===== config.mk =====
export PLATFORM = asap7
export DESIGN_NAME = mac_pack_engine
export DESIGN_NICKNAME = d
export VERILOG_FILES = /design/src/rtl/cnn_pkg.sv /design/src/rtl/mac_tree.sv /design/src/rtl/mac_pack_engine.sv
export SDC_FILE = /design/constraint.sdc
export NUM_CORES = 2
export LEC_CHECK = 0
export BUFFER_PORTS_ARGS = -buffer_cell BUFx2_ASAP7_75t_R
export CORE_UTILIZATION = 60
export CORNER = BC
export DETAILED_ROUTE_END_ITERATION = 8
export PLACE_DENSITY = 0.87
export SLEW_MARGIN = 10
export SYNTH_ARGS = -nofsm -noshare
export SYNTH_HDL_FRONTEND = slang
export SYNTH_SLANG_ARGS = --single-unit

===== constraint.sdc =====
# times in ps, capacitances in fF
create_clock -name clk -period 2690 [get_ports clk]
set_clock_uncertainty 15 [all_clocks]
set_input_delay 538 -clock clk [delete_from_list [all_inputs] [get_ports clk]]
set_output_delay 538 -clock clk [all_outputs]
set_load 1 [all_outputs]

===== src/rtl/cnn_pkg.sv =====
// Shared defaults and the saturation helper for the CNN datapath blocks.
package cnn_pkg;

   localparam int unsigned LANES_DEF = 4;
   localparam int unsigned DW_DEF    = 16;
   localparam int unsigned ACC_W_DEF = 40;
   localparam int unsigned PACK_DEF  = 4;
   localparam int unsigned DEPTH_DEF = 256;
   localparam int unsigned SHIFT_W   = 5;

   typedef enum logic [1:0] {SatNone, SatHigh, SatLow} sat_e;

   // Classifies a sign-extended value against the signed dw-bit range.
   function automatic sat_e sat_check(input logic signed [63:0] x, input int unsigned dw);
      logic signed [63:0] lim;
      lim = 64'sd1 <<< (dw - 1);
      if (x >= lim) return SatHigh;
      if (x < -lim) return SatLow;
      return SatNone;
   endfunction

endpackage


===== src/rtl/mac_tree.sv =====
// Two-stage multiply/adder tree: registered lane products, then their registered signed sum.
module mac_tree
   import cnn_pkg::*;
#(
   parameter int unsigned LANES = LANES_DEF,
   parameter int unsigned DW    = DW_DEF
) (
   input  logic                               clk,
   input  logic                               rst_n,
   input  logic                               en,
   input  logic [LANES*DW-1:0]                ifm_vec,
   input  logic [LANES*DW-1:0]                w_vec,
   output logic signed [2*DW+$clog2(LANES):0] sum
);
   localparam int unsigned PW = 2 * DW;
   localparam int unsigned SW = PW + $clog2(LANES) + 1;

   logic signed [PW-1:0] prod_d [LANES];
   logic signed [PW-1:0] prod_q [LANES];
   logic signed [SW-1:0] sum_d;
   logic signed [SW-1:0] sum_q;

   always_comb begin
      sum_d = '0;
      for (int i = 0; i < LANES; i++) begin
         prod_d[i] = PW'($signed(ifm_vec[(LANES-1-i)*DW +: DW]))
                   * PW'($signed(w_vec[(LANES-1-i)*DW +: DW]));
         sum_d = sum_d + SW'(prod_q[i]);
      end
   end

   always_ff @(posedge clk or negedge rst_n) begin
      if (!rst_n) begin
         for (int i = 0; i < LANES; i++) begin
            prod_q[i] <= '0;
         end
         sum_q <= '0;
      end else if (en) begin
         prod_q <= prod_d;
         sum_q  <= sum_d;
      end
   end

   assign sum = sum_q;

endmodule


===== src/rtl/mac_pack_engine.sv =====
// Pipelined MAC engine: accumulates per-neuron sums, shifts/saturates them and packs
// PACK results per output word with a wrapping buffer address.
module mac_pack_engine
   import cnn_pkg::*;
#(
   parameter int unsigned LANES = LANES_DEF,
   parameter int unsigned DW    = DW_DEF,
   parameter int unsigned ACC_W = ACC_W_DEF,
   parameter int unsigned PACK  = PACK_DEF,
   parameter int unsigned DEPTH = DEPTH_DEF
) (
   input  logic                     clk,
   input  logic                     rst_n,
   input  logic                     start,
   input  logic [SHIFT_W-1:0]       shift,
   input  logic                     in_valid,
   output logic                     in_ready,
   input  logic [LANES*DW-1:0]      ifm_vec,
   input  logic [LANES*DW-1:0]      w_vec,
   input  logic                     in_last,
   input  logic                     plane_last,
   output logic                     out_valid,
   input  logic                     out_ready,
   output logic [PACK*DW-1:0]       out_word,
   output logic [PACK-1:0]          out_wea,
   output logic [$clog2(DEPTH)-1:0] out_addr
);
   localparam int unsigned AW = $clog2(DEPTH);
   localparam int unsigned SW = 2 * DW + $clog2(LANES) + 1;
   localparam int unsigned IW = (PACK > 1) ? $clog2(PACK) : 1;

   logic                    stall;
   logic                    accept;
   logic                    v1_q, v2_q, v3_q;
   logic                    l1_q, l2_q, l3_q;
   logic                    p1_q, p2_q, p3_q;
   logic                    first_q;
   logic signed [SW-1:0]    tree_sum;
   logic signed [ACC_W-1:0] sum_ext;
   logic signed [ACC_W-1:0] acc_q;
   logic signed [ACC_W-1:0] shifted;
   logic [DW-1:0]           res;
   logic [PACK*DW-1:0]      pack_q, pack_d, word_q;
   logic [PACK-1:0]         wea_q, wea_d, out_wea_q;
   logic [IW-1:0]           idx_q, idx_d;
   logic                    full_q, full_d;
   logic                    out_valid_q;
   logic [AW-1:0]           addr_q;

   assign stall    = out_valid_q && !out_ready;
   assign in_ready = !stall || start;
   assign accept   = in_valid && !stall && !start;

   mac_tree #(
      .LANES (LANES),
      .DW    (DW)
   ) u_tree (
      .clk     (clk),
      .rst_n   (rst_n),
      .en      (!stall),
      .ifm_vec (ifm_vec),
      .w_vec   (w_vec),
      .sum     (tree_sum)
   );

   assign sum_ext = ACC_W'(tree_sum);

   always_comb begin
      shifted = acc_q >>> shift;
      res     = shifted[DW-1:0];
      case (sat_check(64'(shifted), DW))
         SatHigh: res = {1'b0, {(DW-1){1'b1}}};
         SatLow:  res = {1'b1, {(DW-1){1'b0}}};
         default: res = shifted[DW-1:0];
      endcase
   end

   // A full pack moves to the output register this cycle, so the next result lands in slot 0.
   always_comb begin
      int slot;
      pack_d = full_q ? '0 : pack_q;
      wea_d  = full_q ? '0 : wea_q;
      slot   = int'(idx_q);
      idx_d  = idx_q;
      full_d = 1'b0;
      if (v3_q && l3_q) begin
         pack_d[(PACK-1-slot)*DW +: DW] = res;
         wea_d[PACK-1-slot]             = 1'b1;
         if (slot == PACK - 1 || p3_q) begin
            full_d = 1'b1;
            idx_d  = '0;
         end else begin
            idx_d = IW'(slot + 1);
         end
      end
   end

   always_ff @(posedge clk or negedge rst_n) begin
      if (!rst_n) begin
         {v1_q, v2_q, v3_q, l1_q, l2_q, l3_q, p1_q, p2_q, p3_q} <= '0;
         first_q     <= 1'b1;
         acc_q       <= '0;
         pack_q      <= '0;
         wea_q       <= '0;
         idx_q       <= '0;
         full_q      <= 1'b0;
         out_valid_q <= 1'b0;
         word_q      <= '0;
         out_wea_q   <= '0;
         addr_q      <= '0;
      end else if (start) begin
         {v1_q, v2_q, v3_q, l1_q, l2_q, l3_q, p1_q, p2_q, p3_q} <= '0;
         first_q     <= 1'b1;
         acc_q       <= '0;
         pack_q      <= '0;
         wea_q       <= '0;
         idx_q       <= '0;
         full_q      <= 1'b0;
         out_valid_q <= 1'b0;
         addr_q      <= '0;
      end else if (!stall) begin
         v1_q <= accept;
         l1_q <= in_last;
         p1_q <= in_last && plane_last;
         v2_q <= v1_q;
         l2_q <= l1_q;
         p2_q <= p1_q;
         v3_q <= v2_q;
         l3_q <= l2_q;
         p3_q <= p2_q;
         if (v2_q) begin
            acc_q   <= first_q ? sum_ext : acc_q + sum_ext;
            first_q <= l2_q;
         end
         pack_q <= pack_d;
         wea_q  <= wea_d;
         idx_q  <= idx_d;
         full_q <= full_d;
         // Not stalled, so a valid word here is being accepted.
         if (out_valid_q) begin
            addr_q <= (addr_q == AW'(DEPTH - 1)) ? '0 : addr_q + 1'b1;
         end
         out_valid_q <= full_q;
         if (full_q) begin
            word_q    <= pack_q;
            out_wea_q <= wea_q;
         end
      end
   end

   assign out_valid = out_valid_q;
   assign out_word  = word_q;
   assign out_wea   = out_wea_q;
   assign out_addr  = addr_q;

endmodule


==> impl_metrics.env <==
export IMPL_cp_num_cells=5
export IMPL_finalMaxSlewViolations=0
export IMPL_cts_tree="done"
export IMPL_dieArea_sq_mm=0.00173
export IMPL_fin_crit_sh_pct=48.0
export IMPL_cts_inserted_buffers=20
export IMPL_io_pins=218
export IMPL_wire_per_inst_um=2.10
export IMPL_die_y_um=41.6
export IMPL_track_usage_pct=12.9
export IMPL_core_area_sq_mm=0.00156
export IMPL_rr_worst_depth=22
export IMPL_fin_setup_tns_ps=0
export IMPL_synth_cell_types=50
export IMPL_clock_path_buffers=3
export IMPL_crit_chain="BUFx2, INVx1, AND2x2, INVx1, BUFx2"
export IMPL_worst_ep_arrival_time_ps=739
export IMPL_crit_required_ps=2137
export IMPL_grt_start_max_net_pins=137
export IMPL_crit_slowest_cell="INVx1"
export IMPL_cts_resized_gates=0
export IMPL_drv_cap=0
export IMPL_drc=0
export IMPL_num_rows=146
export IMPL_mostFrequentLayoutCells="INVx1, AND2x2, FAx1"
export IMPL_area_delta_synth_final_pct=2.17
export IMPL_synthCells=8151
export IMPL_nets=9424
export IMPL_cts_setup_buffers=0
export IMPL_ctsHoldBuffers=0
export IMPL_ys_seq_area_share_pct=14.5
export IMPL_worst_pin_slew_ps=311
export IMPL_crit_fanout=28
export IMPL_rsz0062_at_grt="false"
export IMPL_drtIter0Drc=1524
export IMPL_antenna_cells=0
export IMPL_dp_hpwl_um=15000
export IMPL_grt_pass1_wl_um=29900
export IMPL_drtPass1Iterations=6
export IMPL_critPathLaunchType="primary input"
export IMPL_timing_critical_path_buf_inv=4
export IMPL_reg2reg_slack_ps=1981
export IMPL_ant_nets=0
export IMPL_slew_headroom_pct=2.81
export IMPL_hold_viol_final=0
export IMPL_synthArstFlopShare_pct=100
export IMPL_timing_final_ws_setup_ps=1398
export IMPL_setup_viol=0
export IMPL_gp_congestion=0.605
export IMPL_ys_flop_type="DFFASRHQNx1"
export IMPL_avgSynthCellArea_sq_um=0.115
export IMPL_die_width_um=41.6
export IMPL_clock_latency_ps=75
export IMPL_status="finished clean"
export IMPL_synth_seq_cells=360
export IMPL_wirelength_um=18300
export IMPL_vias_per_cell=7.31
export IMPL_crit_type="in -> out"
export IMPL_ctsHtreeMaxLevel=1
export IMPL_min_path_type="reg -> reg"
export IMPL_portBuffers=217
export IMPL_yosys_warnings=1
export IMPL_final_core_util_pct=61.6
export IMPL_path_clk_slew_ps=13
export IMPL_via_count=63600
export IMPL_grt_pass1_vias=61800
export IMPL_n_fill_cell=7243
export IMPL_finalCriticalPeriod_ps=1292
export IMPL_end_kind="output pin"
export IMPL_synth_area_sq_um=940
export IMPL_fmax_ghz=0.774
export IMPL_grt_overflow_total=0
export IMPL_path_delay_family="buffers and inverters"
export IMPL_cts_root_buf="BUFx8"
export IMPL_start_util_pct=60.3
export IMPL_cts_sinks=360
export IMPL_final_common_cell="INVx1"
export IMPL_drive_above_1_share_pct=37.3
export IMPL_crit_path_max_incr_delay_ps=56
export IMPL_pre_cts_slack_ps=1382
export IMPL_hold_depth=1
-- layout make-up --
| cell class | count | area, sq um | area share, % |
|---|---|---|---|
| Clock buffer | 23 | 6.71 | 0.698 |
| Clock inverter | 10 | 1.74 | 0.181 |
| Inverter | 1840 | 80.5 | 8.38 |
| Multi-Input combinational cell | 5511 | 691 | 71.9 |
| Sequential cell | 360 | 136 | 14.2 |
| Tap cell | 366 | 10.7 | 1.11 |
| Tie cell | 360 | 15.7 | 1.64 |
| Timing Repair Buffer | 230 | 17.9 | 1.86 |
-- synthesized netlist by cell type, types with 2 or more instances --
master	count	area share, %
AO32x1	39	0.48
INVx1	1839	8.6
DFFASRHQNx1	360	15
OAI21x1	91	1.1
MAJx2	235	3.3
FAx1	961	21
AOI211x1	11	0.20
OA31x2	19	0.44
AO22x1	53	0.74
AOI22x1	7	0.11
OA21x2	315	3.4
AOI221x1	3	0.065
OR5x1	8	0.099
OA222x2	3	0.056
OA221x2	2	0.050
AND2x2	1174	11
OAI22x1	38	0.59
BUFx3	6	0.056
XOR2x2	289	4.9
BUFx2	427	3.3
AND4x1	51	0.55
NAND2x1	360	3.4
AO31x2	7	0.17
NOR2x1	311	2.9
XOR2x1	3	0.056
NAND3x1	6	0.10
NOR3x1	11	0.19
AND3x1	132	1.2
BUFx6f	5	0.078
OR2x2	209	1.9
AO21x1	358	3.3
AOI21x1	89	1.1
OA211x2	94	1.2
AO33x2	3	0.047
XNOR2x1	9	0.17
OA22x2	11	0.17
OR4x1	30	0.33
XNOR2x2	464	7.9
AND5x1	7	0.087
OR3x1	83	0.77
AO221x1	10	0.16
AO211x2	10	0.25
-- flip-flops by register name, summed over array words and instances (netlist names) --
| signal | flops |
|---|---|
| u_tree.prod_q | 128 |
| out_word | 64 |
| pack_q | 64 |
| acc_q | 40 |
| u_tree.sum | 34 |
| out_addr | 8 |
| out_wea | 4 |
| wea_q | 4 |
| idx_q | 2 |
| first_q | 1 |
| full_q | 1 |
| l1_q | 1 |
| l2_q | 1 |
| l3_q | 1 |
| out_valid | 1 |
| p1_q | 1 |
| p2_q | 1 |
| p3_q | 1 |
| v1_q | 1 |
| v2_q | 1 |
| v3_q | 1 |
-- worst register-to-register path, delay by kind of cell, from the launching register on --
kind / cells / stage delay [ps]
simple gates: 1 / 33
flops: 1 / 41
fa+ha+maj: 7 / 333
compound gates: 12 / 244
buf+inv: 2 / 31
-- per-layer routing --
layer  routed length (um)  GRT usage (%)
M7                      0              0
M5                    441           1.83
M2                   5430           28.7
M3                  10000           29.4
M6                      0              0
M4                   2340           2.44
-- path summary, 6_finish.rpt --
path,startpoint,to
worst max-delay path,start,in_ready
worst min register to register,pack_q[53],pack_q[53]
min in group asynchronous,rst_n,out_word[42]
max in group asynchronous,rst_n,first_q
worst max register to register,u_tree.prod_q[66],u_tree.sum[33]
worst min-delay path,pack_q[53],pack_q[53]
-- cells by family after synthesis --
logic type / Yosys count / synth area share, %
XOR/XNOR: 765 / 13.1
AND/OR/NAND/NOR: 2386 / 22.5
AO/OA/AOI/OAI: 1164 / 13.7
flip-flops: 360 / 14.5
other: 1 / 0.00465
buffers and inverters: 2279 / 12.0
adder cells (fa/ha/maj): 1196 / 24.1
-- per-stage QoR --
stage,hold WS [ps],cells,cell area [sq um]
3_5_place_dp,25.4,8664,951
5_1_grt,27.3,8700,960
4_1_cts,25.8,8697,959
2_1_floorplan,23.3,8510,956
6_report,25.5,8700,960
3_3_place_gp,24.6,8664,951
Power is left out: the tool's default activity adds up to more than one toggle a clock period on the data nets, which glitch-free logic cannot reach.
